**src/rtl/vend_pkg.sv**
```systemverilog
// Shared types and constants for the vending credit/dispense controller.
package vend_pkg;

  typedef enum logic [1:0] {
    IDLE   = 2'd0,
    VEND   = 2'd1,
    CHANGE = 2'd2
  } state_t;

  localparam int NICKEL_N = 1;
  localparam int DIME_N   = 2;

  // Price expressed in nickel units.
  function automatic int price_n(input int price_cents);
    return price_cents / 5;
  endfunction

endpackage

```
**src/rtl/vend_ctrl_btn_edge.sv**
```systemverilog
// Rising-edge detector for a coin button level. The previous-sample flop
// resets to 1 so a button already held when reset releases is not counted.
module btn_edge (
  input  logic clk,
  input  logic rst,
  input  logic level,
  output logic rise
);

  logic prev;

  // Remember last cycle's button level.
  always_ff @(posedge clk or negedge rst) begin
    if (!rst) prev <= 1'b1;
    else      prev <= level;
  end

  assign rise = level & ~prev;

endmodule

```
**src/rtl/vend_ctrl.sv**
```systemverilog
// Credit-and-dispense controller: accumulates nickel/dime credit, runs the
// dispenser handshake once the price is reached, then pays change back one
// nickel at a time. Cancel refunds all credit through the change path.
module vend_ctrl
  import vend_pkg::*;
#(
  parameter int PRICE_CENTS = 25,
  parameter int CW          = 4
) (
  input  logic          clk,
  input  logic          rst,
  input  logic          nb,
  input  logic          db,
  input  logic          cancel,
  input  logic          disp_ack,
  input  logic          chg_ack,
  output logic          s,
  output logic          r,
  output logic [CW-1:0] credit,
  output logic          coin_rej,
  output logic [1:0]    state
);

  localparam int PRICE_N    = price_n(PRICE_CENTS);
  localparam int MAX_CREDIT = (1 << CW) - 1;
  localparam int SW         = CW + 2;
  localparam logic [CW-1:0] PRICE_V = CW'(PRICE_N);
  localparam logic [SW-1:0] MAX_V   = SW'(MAX_CREDIT);

  // A price that is not a whole number of nickels, or that the credit
  // register cannot hold, would make the machine unable to ever vend.
  if ((PRICE_CENTS % 5) != 0 || PRICE_N < 1 || PRICE_N > MAX_CREDIT) begin : g_bad_price
    $error("vend_ctrl: PRICE_CENTS must be a multiple of 5 and fit in CW nickels");
  end

  state_t        state_q, state_d;
  logic [CW-1:0] credit_q, credit_d;
  logic          rej_q, rej_d;
  logic          nb_rise, db_rise, coin_any, fits;
  logic [1:0]    coin_val;
  logic [SW-1:0] sum;

  btn_edge u_nb_edge (
    .clk   (clk),
    .rst   (rst),
    .level (nb),
    .rise  (nb_rise)
  );

  btn_edge u_db_edge (
    .clk   (clk),
    .rst   (rst),
    .level (db),
    .rise  (db_rise)
  );

  // Value of this cycle's coin edges, and whether it fits in the register.
  always_comb begin
    coin_val = '0;
    if (nb_rise) coin_val = coin_val + 2'(NICKEL_N);
    if (db_rise) coin_val = coin_val + 2'(DIME_N);
    coin_any = nb_rise | db_rise;
    sum      = {2'b00, credit_q} + SW'(coin_val);
    fits     = (sum <= MAX_V);
  end

  // State, credit and reject-pulse registers.
  always_ff @(posedge clk or negedge rst) begin
    if (!rst) begin
      state_q  <= IDLE;
      credit_q <= '0;
      rej_q    <= 1'b0;
    end else begin
      state_q  <= state_d;
      credit_q <= credit_d;
      rej_q    <= rej_d;
    end
  end

  // Next state, credit arithmetic and coin rejection. Coins are only
  // credited while idling with no transition pending.
  always_comb begin
    state_d  = state_q;
    credit_d = credit_q;
    rej_d    = 1'b0;
    case (state_q)
      IDLE: begin
        if (credit_q >= PRICE_V) begin
          state_d  = VEND;
          credit_d = credit_q - PRICE_V;
          rej_d    = coin_any;
        end else if (cancel && credit_q != '0) begin
          state_d = CHANGE;
          rej_d   = coin_any;
        end else if (coin_any) begin
          if (fits) credit_d = credit_q + CW'(coin_val);
          else      rej_d    = 1'b1;
        end
      end
      VEND: begin
        rej_d = coin_any;
        if (disp_ack) state_d = (credit_q != '0) ? CHANGE : IDLE;
      end
      CHANGE: begin
        rej_d = coin_any;
        if (chg_ack) begin
          credit_d = credit_q - CW'(1);
          if (credit_q == CW'(1)) state_d = IDLE;
        end
      end
      default: begin
        state_d  = IDLE;
        credit_d = '0;
      end
    endcase
  end

  // Handshake requests decoded from the state register alone.
  always_comb begin
    s = 1'b0;
    r = 1'b0;
    case (state_q)
      VEND:    s = 1'b1;
      CHANGE:  r = 1'b1;
      default: ;
    endcase
  end

  assign state    = state_q;
  assign credit   = credit_q;
  assign coin_rej = rej_q;

endmodule

```
**config.mk**
```make
export PLATFORM = asap7
export DESIGN_NAME = vend_ctrl
export DESIGN_NICKNAME = d
export VERILOG_FILES = /design/src/rtl/vend_pkg.sv /design/src/rtl/vend_ctrl_btn_edge.sv /design/src/rtl/vend_ctrl.sv
export SDC_FILE = /design/constraint.sdc
export NUM_CORES = 1
export LEC_CHECK = 0
export ABC_AREA = 1
export BUFFER_PORTS_ARGS = -buffer_cell BUFx2_ASAP7_75t_R
export CORE_MARGIN = 3
export CORE_UTILIZATION = 45
export CORNER = TC
export CTS_BUF_LIST = BUFx2_ASAP7_75t_R BUFx4_ASAP7_75t_R BUFx8_ASAP7_75t_R
export DETAILED_ROUTE_END_ITERATION = 8
export PLACE_DENSITY = 0.78
export SYNTH_ARGS = -nofsm -noshare
export SYNTH_HDL_FRONTEND = slang
export SYNTH_SLANG_ARGS = --single-unit
```
**constraint.sdc**
```tcl
# times in ps, capacitances in fF
create_clock -name clk -period 318 [get_ports clk]
set_clock_uncertainty 5 [all_clocks]
set_input_delay 47.7 -clock clk [delete_from_list [all_inputs] [get_ports clk]]
set_output_delay 47.7 -clock clk [all_outputs]
set_load 5 [all_outputs]
```
# Yosys cells after proc, flatten, opt, wreduce, memory -nomap -nowiden
# Index checks and enable logic that the tools add are counted.
# W data, S select, Z words.
# totals
output_inout_bits	9
reg_bits	9
# op_classes
n_reduce_logical	6
n_eq_ne	10
n_lt_le_gt_ge	2
n_bitwise	6
n_mux	22
n_addsub	5
# op_table
operator	n
$mux W4	5
$mux W2	7
$ne A3 B3 Y1 const B	4
$pmux W4 S3	1
$mux W1	7
$ne A2 B2 Y1 const B	3
$pmux W2 S3	1
$add A4 B2 Y5	1
$le A5 B4 Y1 const B	1
$reduce_and A5 Y1	1
$add A4 B2 Y4	1
$eq A4 B1 Y1 const B	1
$ge A4 B3 Y1 const B	1
$reduce_and A4 Y1	1
$reduce_bool A4 Y1	1
$sub A4 B1 Y4 const B	1
$sub A4 B3 Y4 const B	1
$not A1 Y1	3
$add A2 B2 Y2 const B	1
$and A1 B1 Y1	2
$eq A2 B1 Y1 const B	1
$eq A2 B2 Y1 const B	1
$logic_not A2 Y1	1
$pmux W1 S2	1
3 further kinds	3

# Longest topological paths before layout
# Gate-level depths: netlist of run 1.
# logic_depth
word_depth	12
ltp_mapped	8

# Hierarchy
# Synthesis of run 1 repeated with hierarchy kept, for this count alone.
# hier_totals
cells_unflattened	100
area_unflattened_um2	12.335
# by_module_without_submodules
mod	instances	cells_per_inst	area_each_um2
vend_ctrl	1	94	11.197
btn_edge	2	3	0.569

# Worst setup path before layout of run 1
# OpenSTA, ideal clock, no wires.
# synth_timing
kind	register -> register
from	register state_q[0] (netlist: state[0])
to	register credit_q[1] (netlist: credit[1])
t_arrival_ps	229.2
path_stages_with_launch	8
setup_slack_ps	61.2
n_path_buf	0
period_less_slack_ps	256.8
t_required_ps	290.4
cell_sequence	DFFASRHQNx1 > INVx5 > NOR2x2 > NAND2x2 > NAND2x2 > AOI21x1 > OAI21x1 > NAND2x2
# synth_between
elab_chain_cells	3
elab_cells_between_ends	10
classes_between	eq/ne: 6; mux: 1; bitwise: 1; reduce/logical: 2
# synth_rtl
item	line	source
start, declared	vend_ctrl.sv:36	state_t state_q, state_d;
start signal, assigned	vend_ctrl.sv:74	state_q <= state_d;
$eq A2 B2 Y1, or another cell as far along	vend_ctrl.sv:86	case (state_q)
$ne A2 B2 Y1 (no source line), or another cell as far along	-	
$reduce_and A5 Y1 (no source line)	-	
end signal, assigned	vend_ctrl.sv:75	credit_q <= credit_d;
end, declared	vend_ctrl.sv:37	logic [CW-1:0] credit_q, credit_d;
# Several ways; a longest one is shown, not always the timed one.
# A chain may end at the register's enable or synchronous reset.

# Worst setup path after layout of run 1
# layout_timing
from	register state_q[1] (netlist: state[1])
to	output port s
# layout_between
elab_chain_cells	2
# layout_rtl
item	line	source
$eq A2 B1 Y1	vend_ctrl.sv:122	case (state_q)
$mux W1	vend_ctrl.sv:122	
end, declared	vend_ctrl.sv:17	output logic s,
# No other way between the ends.

==> metrics.md, run 1 <==
| Metric | Value |
|---|---|
| Fin crit share | `0.8339` |
| Post-synthesis cell type count | `22` |
| NumNets Final | `135` |
| IO Pins | `16` |
| Slew of the pin with the lowest slew margin | `85.49 ps` |
| Placed wire-length estimate | `214.3 um` |
| DRC Markers | `0` |
| Vias per inst | `5.235` |
| Sequential-to-total area share from yosys stat | `0.2813` |
| Synth async-reset ratio | `1.000` |
| Antenna cell count | `0` |
| Worst Hold Margin | `3.016 ps` |
| Cell Pwr Density | `23150 mW/mm^2` |
| Critical path type | `reg2out` |
| Tmin final | `265.2 ps` |
| Prevailing post-synth register cell | `DFFASRHQNx1` |
| Overall power | `344.3 uW` |
| IO Port Bufs | `15` |
| Die Area | `125.2 sq um` |
| Die Height | `11.19 um` |
| Post-CTS setup buffer count | `0` |
| Mean Syn Cell Area | `0.1225 sq um` |
| M4 routed WL | `32 um` |
| Root buffer cell | `BUFx2` |
| Worst path bufs/invs | `2` |
| CP Cell Sequence | `NAND2x1 -> INVx1 -> BUFx2` |
| Worst-path clk slew | `21 ps` |
| Maximum capacitance violations | `0` |
| Slew Limit Headroom | `0.7328` |
| Wire length on M3 | `115 um` |
| CTS max path bufs | `2` |
| Data arrival time of the worst path | `212 ps` |
| Largest net degree at the start of global routing | `10` |
| Mapped cell area | `12.13 sq um` |
| Crit path largest cell delay | `84 ps` |
| Max Clk Rate | `3771 MHz` |
| Post-route ant nets | `0` |
| Total track usage | `0.02582` |
| Cells after Synth | `99` |
| Top layer in use | `M5` |
| Final hold violation count | `0` |
| 1st-iter DRT viols | `7` |
| Synth Warn # | `1` |
| RSZ-0062 raised after global routing | `no` |
| Rows | `18` |
| First-pass GRT wire length | `409 um` |
| CTS resizes | `0` |
| DRT Pass-1 Iters | `3` |
| Worst EP required | `265 ps` |
| CP Max Fanout | `4` |
| Grt total ovfl | `0` |
| Initial Util | `0.4866` |
| CP endpoint kind | `output port` |
| Pins Over Slew Limit | `0` |
| Placer Congestion | `0.4714` |
| Post-CTS Hold Buffers | `1` |
| FILL cells | `142` |
| Most frequent cells in the layout | `BUFx2, NAND2x1, NOR2x1` |
| WL/cell | `1.543 um` |
| Top delay family on crit path | `flip-flops` |
| Chip width | `11.19 um` |
| Seq cells post-synth | `9` |
| CP startpoint kind | `flip-flop` |
| H-tree Lvls | `1` |
| Number of global-route vias before repair | `834` |
| Area occupied by multi-input gates | `7.625 sq um` |
| Hold Crit Class | `in2reg` |
| DRT M2 WL | `96 um` |
| Via count | `848` |
| Share of cells above drive strength 1 | `0.3333` |
| Clock latency on the worst-skew pair | `40 ps` |
| TritonCTS clock tree | `done` |
| Cts bufs inserted | `3` |
| Total area of sequential cells | `3.412 sq um` |
| Outcome | `completed` |
| Core area | `24.93 sq um` |
| # setup viols final | `0` |
| Slowest CP cell | `DFFASRHQNx1` |
| Clock Sinks | `9` |
| Area Overhead vs Synth | `22.59%` |
| Routed wire length | `250 um` |
| VDD IR max | `8191 uV` |
| Post-route setup TNS | `0 ps` |
| Leak Pwr | `9.356 nW` |
| Most common cell after layout, fill and taps aside | `BUFx2` |
==> synthesized netlist by cell type, drive strengths merged, types with 2 or more instances <==
cell type  number  area, sq um
NAND2          23        2.479
INV            18       0.9331
NOR2           16        1.458
OAI21          12        1.400
DFFASRHQN       9        3.412
AOI21           6       0.6998
AND2            2       0.1750
AND3            2       0.1750
OA21            2       0.2041
XOR2            2       0.3208
==> per-layer routing <==
metal | track usage | vias up
M2 | 0.05473 | 458
M5 | 0.007448 | 0
M7 | 0 | -
M6 | 0 | 0
M4 | 0.01606 | 7
M3 | 0.04779 | 38
M1 | - | 345
==> sequential cells by signal (all words and copies together), names as in the netlist <==
register	flops
u_db_edge.prev	1
coin_rej	1
credit	4
state	2
u_nb_edge.prev	1
==> cell families (layout without fill, tap and decap cells) <==
logic type | Yosys count | after routing | synth area share
XOR/XNOR | 2 | 2 | 0.02644
AND/OR/NAND/NOR | 45 | 45 | 0.3738
flip-flops | 9 | 9 | 0.2813
buffers and inverters | 19 | 38 | 0.08654
other | 1 | 9 | 0.003606
AO/OA/AOI/OAI | 22 | 22 | 0.2115
adder cells (fa/ha/maj) | 1 | 1 | 0.01683
==> through the flow <==
| step | utilization | setup WS, ps | cells | instance area, sq um |
|---|---|---|---|---|
| floorplan | - | 61.17 | 107 | 12.48 |
| global placement | 0.5819 | 57.81 | 157 | 14.51 |
| detailed placement | 0.5819 | 55.33 | 157 | 14.51 |
| CTS | 0.5965 | 51.45 | 162 | 14.87 |
| global route | 0.5965 | 43.14 | 162 | 14.87 |
| finish | 0.5965 | 52.82 | 162 | 14.87 |
==> path summary, 6_finish.rpt <==
kind                       startpoint              to  slack [ps]  cells after the start
min                                nb  u_nb_edge.prev           3                      1
max in group asynchronous         rst  u_nb_edge.prev         260                      2
min in group asynchronous         rst       credit[0]          13                      2
max                          state[1]               s          53                      3
min reg2reg                  state[0]        coin_rej          85                      2
max reg2reg                 credit[1]       credit[3]          54                      7
==> power by group <==
part,total [mW],switching (mW),internal (mW)
clock,0.0258,0.0131,0.0127
sequential,0.0666,0.0207,0.0459
combinational,0.252,0.166,0.0862
==> cell type report <==
type | count | area share
clock buffer | 4 | 0.01961
inverter | 18 | 0.06275
multi-input combinational | 70 | 0.5127
sequential | 9 | 0.2294
tap | 36 | 0.07059
tie | 9 | 0.02647
timing repair buffer | 16 | 0.07843
==> worst register-to-register path, stage by stage (launching register included) <==
cell and delay [ps]:
DFFASRHQNx1 94, NAND2x2 38, INVx1 15, NAND2x1 16, AOI21x1 11, OAI21x1 30, NAND2x1 21, NAND2x2 15
No activity file was read; power rests on OpenSTA's default activity.
==> run 2, diff against run 1 <==
--- a/config.mk
+++ b/config.mk
@@ -12,7 +12,7 @@
 export CORNER = TC
 export CTS_BUF_LIST = BUFx2_ASAP7_75t_R BUFx4_ASAP7_75t_R BUFx8_ASAP7_75t_R
 export DETAILED_ROUTE_END_ITERATION = 8
-export PLACE_DENSITY = 0.78
+export PLACE_DENSITY = 0.8
 export SYNTH_ARGS = -nofsm -noshare
 export SYNTH_HDL_FRONTEND = slang
 export SYNTH_SLANG_ARGS = --single-unit
==> constraint.sdc (replaced) <==
# times in ps, capacitances in fF
create_clock -name clk -period 220 [get_ports clk]
set_clock_uncertainty 5 [all_clocks]
set_input_delay 33 -clock clk [delete_from_list [all_inputs] [get_ports clk]]
set_output_delay 33 -clock clk [all_outputs]
set_load 5 [all_outputs]
==> metrics.md, run 2 (synthesis results as in run 1) <==
| Metric | Value |
|---|---|
| Routed wire length | `308 um (+23%)` |
| DRT Pass-1 Iters | `2 (-1)` |
| Initial Util | `0.4866 (unchanged)` |
| Worst EP required | `238 ps (-28 ps)` |
| Die Area | `125.2 sq um (unchanged)` |
| NumNets Final | `180 (+33%)` |
| IO Pins | `16 (unchanged)` |
| Grt total ovfl | `0 (unchanged)` |
| H-tree Lvls | `1 (unchanged)` |
| Overall power | `707.0 uW (+110%)` |
| Finished Core Util | `0.8088 (+0.2123)` |
| Maximum capacitance violations | `0 (unchanged)` |
| Slew of the pin with the lowest slew margin | `57.53 ps (-27.97 ps)` |
| First-pass GRT wire length | `474 um (+16%)` |
| Psw | `340.0 uW (+70%)` |
| Outcome | `finished with violations` |
| Setup WS post-layout | `-22.68 ps (-75.50 ps)` |
| Cts bufs inserted | `3 (unchanged)` |
| CP Cell Sequence | `BUFx3 -> NAND2x2 -> AOI21x1 -> NAND2x2 -> OAI21x1 -> NAND2x1 -> NAND2x2` |
| Flop pwr share | `0.116 (-0.077)` |
| Most common cell after layout, fill and taps aside | `BUFx3` |
| Chip width | `11.19 um (unchanged)` |
| CP startpoint kind | `flip-flop` |
| Fin crit share | `1.103` |
| Comb pwr share | `0.835 (+0.103)` |
| Leak Pwr | `17.76 nW (+90%)` |
| Vias per inst | `5.116 (-2.3%)` |
| TritonCTS clock tree | `done` |
| Failing checks | `setup timing` |
| VDD IR max | `15910 uV (+94%)` |
| # setup viols final | `12 (+12)` |
| Crit-path most repeated cell | `NAND2x2` |
| 1st-iter DRT viols | `9 (+2)` |
| Post-route ant nets | `0 (unchanged)` |
| Root buffer cell | `BUFx2` |
| Place WS | `-26.71 ps (-82.04 ps)` |
| IO Port Bufs | `15 (unchanged)` |
| DRC Markers | `0 (unchanged)` |
| Antenna cell count | `0 (unchanged)` |
| Max Clk Rate | `4121 MHz` |
| Worst-path clk slew | `21 ps (about the same)` |
| Data arrival time of the worst path | `260 ps (+48 ps)` |
| Via count | `1059 (+25%)` |
| Post-route setup TNS | `-173.9 ps (-173.9 ps)` |
| Hold Crit Class | `in2reg` |
| Pins Over Slew Limit | `0 (unchanged)` |
| Most frequent cells in the layout | `BUFx3, BUFx2, NAND2x1, NOR2x1, OAI21x1` |
| Core area | `24.93 sq um (unchanged)` |
| Die Height | `11.19 um (unchanged)` |
| CTS max path bufs | `2 (unchanged)` |
| Crit path largest cell delay | `65 ps (-19 ps)` |
| CP endpoint kind | `flip-flop` |
| Total track usage | `0.02984 (+0.004025)` |
| Net Sw Frac | `0.4810 (-0.09847)` |
| CP Max Fanout | `4 (unchanged)` |
| Rows | `18 (unchanged)` |
| Worst Hold Margin | `5.292 ps (+2.276 ps)` |
| Final hold violation count | `0 (unchanged)` |
| Critical path type | `reg2reg` |
| RSZ-0062 raised after global routing | `yes` |
| Int Power | `367.0 uW (+150%)` |
| Slew Limit Headroom | `0.8202 (+0.08740)` |
| Worst path bufs/invs | `1 (-1)` |
| Clock latency on the worst-skew pair | `40 ps (about the same)` |
| Area Overhead vs Synth | `66.22%` |
| Clock share of power | `0.048 (-0.027)` |
| Largest register FFs | `4 (unchanged)` |
| Placer Congestion | `0.4904 (+4.0%)` |
| Top delay family on crit path | `simple AND/OR/NAND/NOR gates` |
| Number of global-route vias before repair | `1038 (+24%)` |
| WL/cell | `1.488 um (-3.6%)` |
| Largest net degree at the start of global routing | `8 (-2)` |
| Clock Sinks | `9 (unchanged)` |
| Cell Pwr Density | `35060 mW/mm^2 (+51%)` |
| Tmin final | `242.7 ps` |
| Share of cells above drive strength 1 | `0.5380 (+0.2047)` |
| Placed wire-length estimate | `233.3 um (+8.9%)` |
| Slowest CP cell | `DFFASRHQNx1` |
==> run 2: routing by layer <==
metal	track usage	routed length (um)	up-vias
M7	0	0	-
M6	0	0	0
M2	0.06383	120	564
M3	0.05580	146	50
M5	0.01101	9	0
M1	-	-	435
M4	0.01477	30	10
==> run 2: path summary, 6_finish.rpt <==
check / startpoint / to / slack, ps / depth (start not counted)
max: credit[0] / credit[3] / -23 / 7
min: nb / u_nb_edge.prev / 5 / 2
max reg2reg: credit[0] / credit[3] / -23 / 7
min reg2reg: state[1] / state[1] / 98 / 5
max in group asynchronous: rst / credit[3] / 158 / 4
min in group asynchronous: rst / u_nb_edge.prev / 6 / 3
==> run 2: power groups by stage <==
stage                     clock network (mW)  logic (mW)  registers (mW)
final                                 0.0341       0.591          0.0823
after global routing                  0.0367       0.614          0.0834
after detailed placement                   0       0.445          0.0901
after CTS                             0.0345       0.551          0.0820
after floorplan                            0       0.328          0.0891
after global placement                     0       0.440          0.0896
==> run 2: timing repair <==
action	CTS	global route
resized for setup	33	3
endpoints found under the hold margin	11	0
hold buffers	5	0
pin swaps	11	2
setup endpoints to repair	12	14
setup buffers	9	10
==> run 2: per-stage QoR <==
| step | instance area [sq um] | std cells |
|---|---|---|
| 6_report | 20.16 | 207 |
| 4_1_cts | 19.11 | 197 |
| 2_1_floorplan | 12.48 | 107 |
| 3_5_place_dp | 16.43 | 179 |
| 3_3_place_gp | 16.43 | 179 |
| 5_1_grt | 20.16 | 207 |
==> run 2: final cells by class <==
class / instances / area (sq um)
multi-input combinational: 70 / 7.742
timing repair buffer: 61 / 6.284
fill: 114 / 4.768
sequential: 9 / 3.412
tap: 36 / 1.050
inverter: 18 / 1.006
tie: 9 / 0.3937
clock buffer: 3 / 0.2187
clock inverter: 1 / 0.05832
==> run 3, diff against run 2 <==
--- a/config.mk
+++ b/config.mk
@@ -12,7 +12,9 @@
 export CORNER = TC
 export CTS_BUF_LIST = BUFx2_ASAP7_75t_R BUFx4_ASAP7_75t_R BUFx8_ASAP7_75t_R
 export DETAILED_ROUTE_END_ITERATION = 8
+export GPL_ROUTABILITY_DRIVEN = 0
 export PLACE_DENSITY = 0.8
+export SKIP_LAST_GASP = 1
 export SYNTH_ARGS = -nofsm -noshare
 export SYNTH_HDL_FRONTEND = slang
 export SYNTH_SLANG_ARGS = --single-unit
==> metrics.md, run 3 (synthesis results as in run 1) <==
| Metric | Value |
|---|---|
| Total track usage | `0.02962 (-0.0002207)` |
| Post-route setup TNS | `-191.4 ps (-17.44 ps)` |
| 1st-iter DRT viols | `12 (+3)` |
| Rows | `18 (unchanged)` |
| TritonCTS clock tree | `done` |
| First-pass GRT wire length | `469 um (-1.1%)` |
| CTS max path bufs | `2 (unchanged)` |
| Place WS | `-26.71 ps (unchanged)` |
| Antenna cell count | `0 (unchanged)` |
| Core area | `24.93 sq um (unchanged)` |
| Data arrival time of the worst path | `263 ps (+3 ps)` |
| Overall power | `714.8 uW (+1.1%)` |
| Largest register FFs | `4 (unchanged)` |
| NumNets Final | `180 (unchanged)` |
| Die Area | `125.2 sq um (unchanged)` |
| Clock latency on the worst-skew pair | `41 ps (about the same)` |
| DRT M2 WL | `123 um (+2.5%)` |
| Finished Core Util | `0.8111 (+0.002339)` |
| Cell Pwr Density | `35350 mW/mm^2 (+0.81%)` |
| Hold Crit Class | `in2reg` |
| Reg-to-reg startpoint | `credit[0]` |
| RSZ-0062 raised after global routing | `yes` |
| Critical path type | `reg2reg` |
| IO Pins | `16 (unchanged)` |
| FILL cells | `124 (+8.8%)` |
| Number of global-route vias before repair | `1032 (-0.58%)` |
| Worst EP required | `239 ps (+2 ps)` |
| DRT Pass-1 Iters | `2 (unchanged)` |
| Pins Over Slew Limit | `0 (unchanged)` |
| CP Max Fanout | `4 (unchanged)` |
| # setup viols final | `12 (unchanged)` |
| DRC Markers | `0 (unchanged)` |
| WL/cell | `1.614 um (+8.4%)` |
| Max Clk Rate | `4102 MHz (-0.46%)` |
| Routed wire length | `334 um (+8.4%)` |
| Root buffer cell | `BUFx2` |
| Worst setup path end | `coin_rej` |
| Chip width | `11.19 um (unchanged)` |
| Area Overhead vs Synth | `66.70%` |
| CP endpoint kind | `flip-flop` |
| Initial Util | `0.4866 (unchanged)` |
| Worst-path clk slew | `21 ps (about the same)` |
| Most common cell after layout, fill and taps aside | `BUFx3` |
| Post-route ant nets | `0 (unchanged)` |
| Leak Pwr | `17.87 nW (+0.59%)` |
| Tmin final | `243.8 ps (+1.111 ps)` |
| Final hold violation count | `0 (unchanged)` |
| Vias per inst | `5.188 (+1.4%)` |
| Slew of the pin with the lowest slew margin | `57.39 ps (-0.1391 ps)` |
| Area occupied by multi-input gates | `7.742 sq um (unchanged)` |
| Slew Limit Headroom | `0.8207 (about the same)` |
| Cts bufs inserted | `3 (unchanged)` |
| Total area of sequential cells | `3.412 sq um (unchanged)` |
| FF-to-FF End | `coin_rej` |
| Most frequent cells in the layout | `BUFx3, BUFx2, NAND2x1, NOR2x1, OAI21x1` |
| Share of cells above drive strength 1 | `0.5380 (unchanged)` |
| Setup WS post-layout | `-23.79 ps (-1.111 ps)` |
| IO Port Bufs | `15 (unchanged)` |
| M4 routed WL | `33 um (+10%)` |
| Placed wire-length estimate | `233.3 um (unchanged)` |
| Failing checks | `setup timing` |
| VDD IR max | `17080 uV (+7.3%)` |
| Fin crit share | `1.108 (+0.005049)` |
| Largest net degree at the start of global routing | `8 (unchanged)` |
| Worst Hold Margin | `5.225 ps (-0.06691 ps)` |
| Beginning of the critical path | `credit[0]` |
| Die Height | `11.19 um (unchanged)` |
| Via count | `1074 (+1.4%)` |
| H-tree Lvls | `1 (unchanged)` |
| Wire length on M3 | `162 um (+11%)` |
| CP startpoint kind | `flip-flop` |
| Maximum capacitance violations | `0 (unchanged)` |
| Top layer in use | `M5` |
| Hold wc startpoint | `nb` |
| Worst reg2reg path depth | `7 (unchanged)` |
| Grt total ovfl | `0 (unchanged)` |
| FF-to-FF setup slack | `-24 ps (about the same)` |
| Outcome | `finished with violations` |
| Clock Sinks | `9 (unchanged)` |
run 3: critical path, cell delays in order, from the launching register on:
cell	delay (ps)
DFFASRHQNx1	67
BUFx3	29
NAND2x2	20
AOI21x1	26
NAND2x2	26
NOR2x2	17
BUFx3	21
AOI211x1	14
run 3: repair_timing:
action / CTS / global route
pin swaps: 11 / 1
setup buffers: 9 / 10
resized for setup: 27 / 9
endpoints found under the setup margin: 12 / 14
hold buffers: 5 / 0
hold endpoints to repair: 11 / 0
run 3: worst min path at each step:
stage	end	slack, ps	cells after the start
final	u_nb_edge.prev	5	2
after global routing	u_db_edge.prev	3	2
after CTS	u_nb_edge.prev	4	2
after detailed placement	coin_rej	31	1
after global placement	coin_rej	31	1
after floorplan	u_db_edge.prev	1	0
run 3: where the power goes:
part / switching, mW / internal [mW] / total (mW)
clock: 0.0193 / 0.0151 / 0.0343
combinational: 0.310 / 0.288 / 0.598
sequential: 0.0161 / 0.0662 / 0.0823
total: 0.345 / 0.370 / 0.715
run 3: area by class of cell:
class,instances,share of cell area
Sequential cell,9,0.1687
Tie cell,9,0.01947
Timing Repair Buffer,61,0.3136
Inverter,18,0.04975
Multi-Input combinational cell,70,0.3828
Clock buffer,3,0.01081
Tap cell,36,0.05191
Clock inverter,1,0.002884
run 3: per-layer routing:
metal / GRT usage / up-vias
M5: 0.01101 / 0
M2: 0.06355 / 568
M1: - / 435
M7: 0 / -
M6: 0 / 0
M4: 0.01445 / 12
M3: 0.05531 / 59
run 3: metrics by stage:
stage                     std cells  area [sq um]
after CTS                       197         18.85
after global routing            207         20.22
after global placement          179         16.43
final                           207         20.22
after detailed placement        179         16.43
after floorplan                 107         12.48
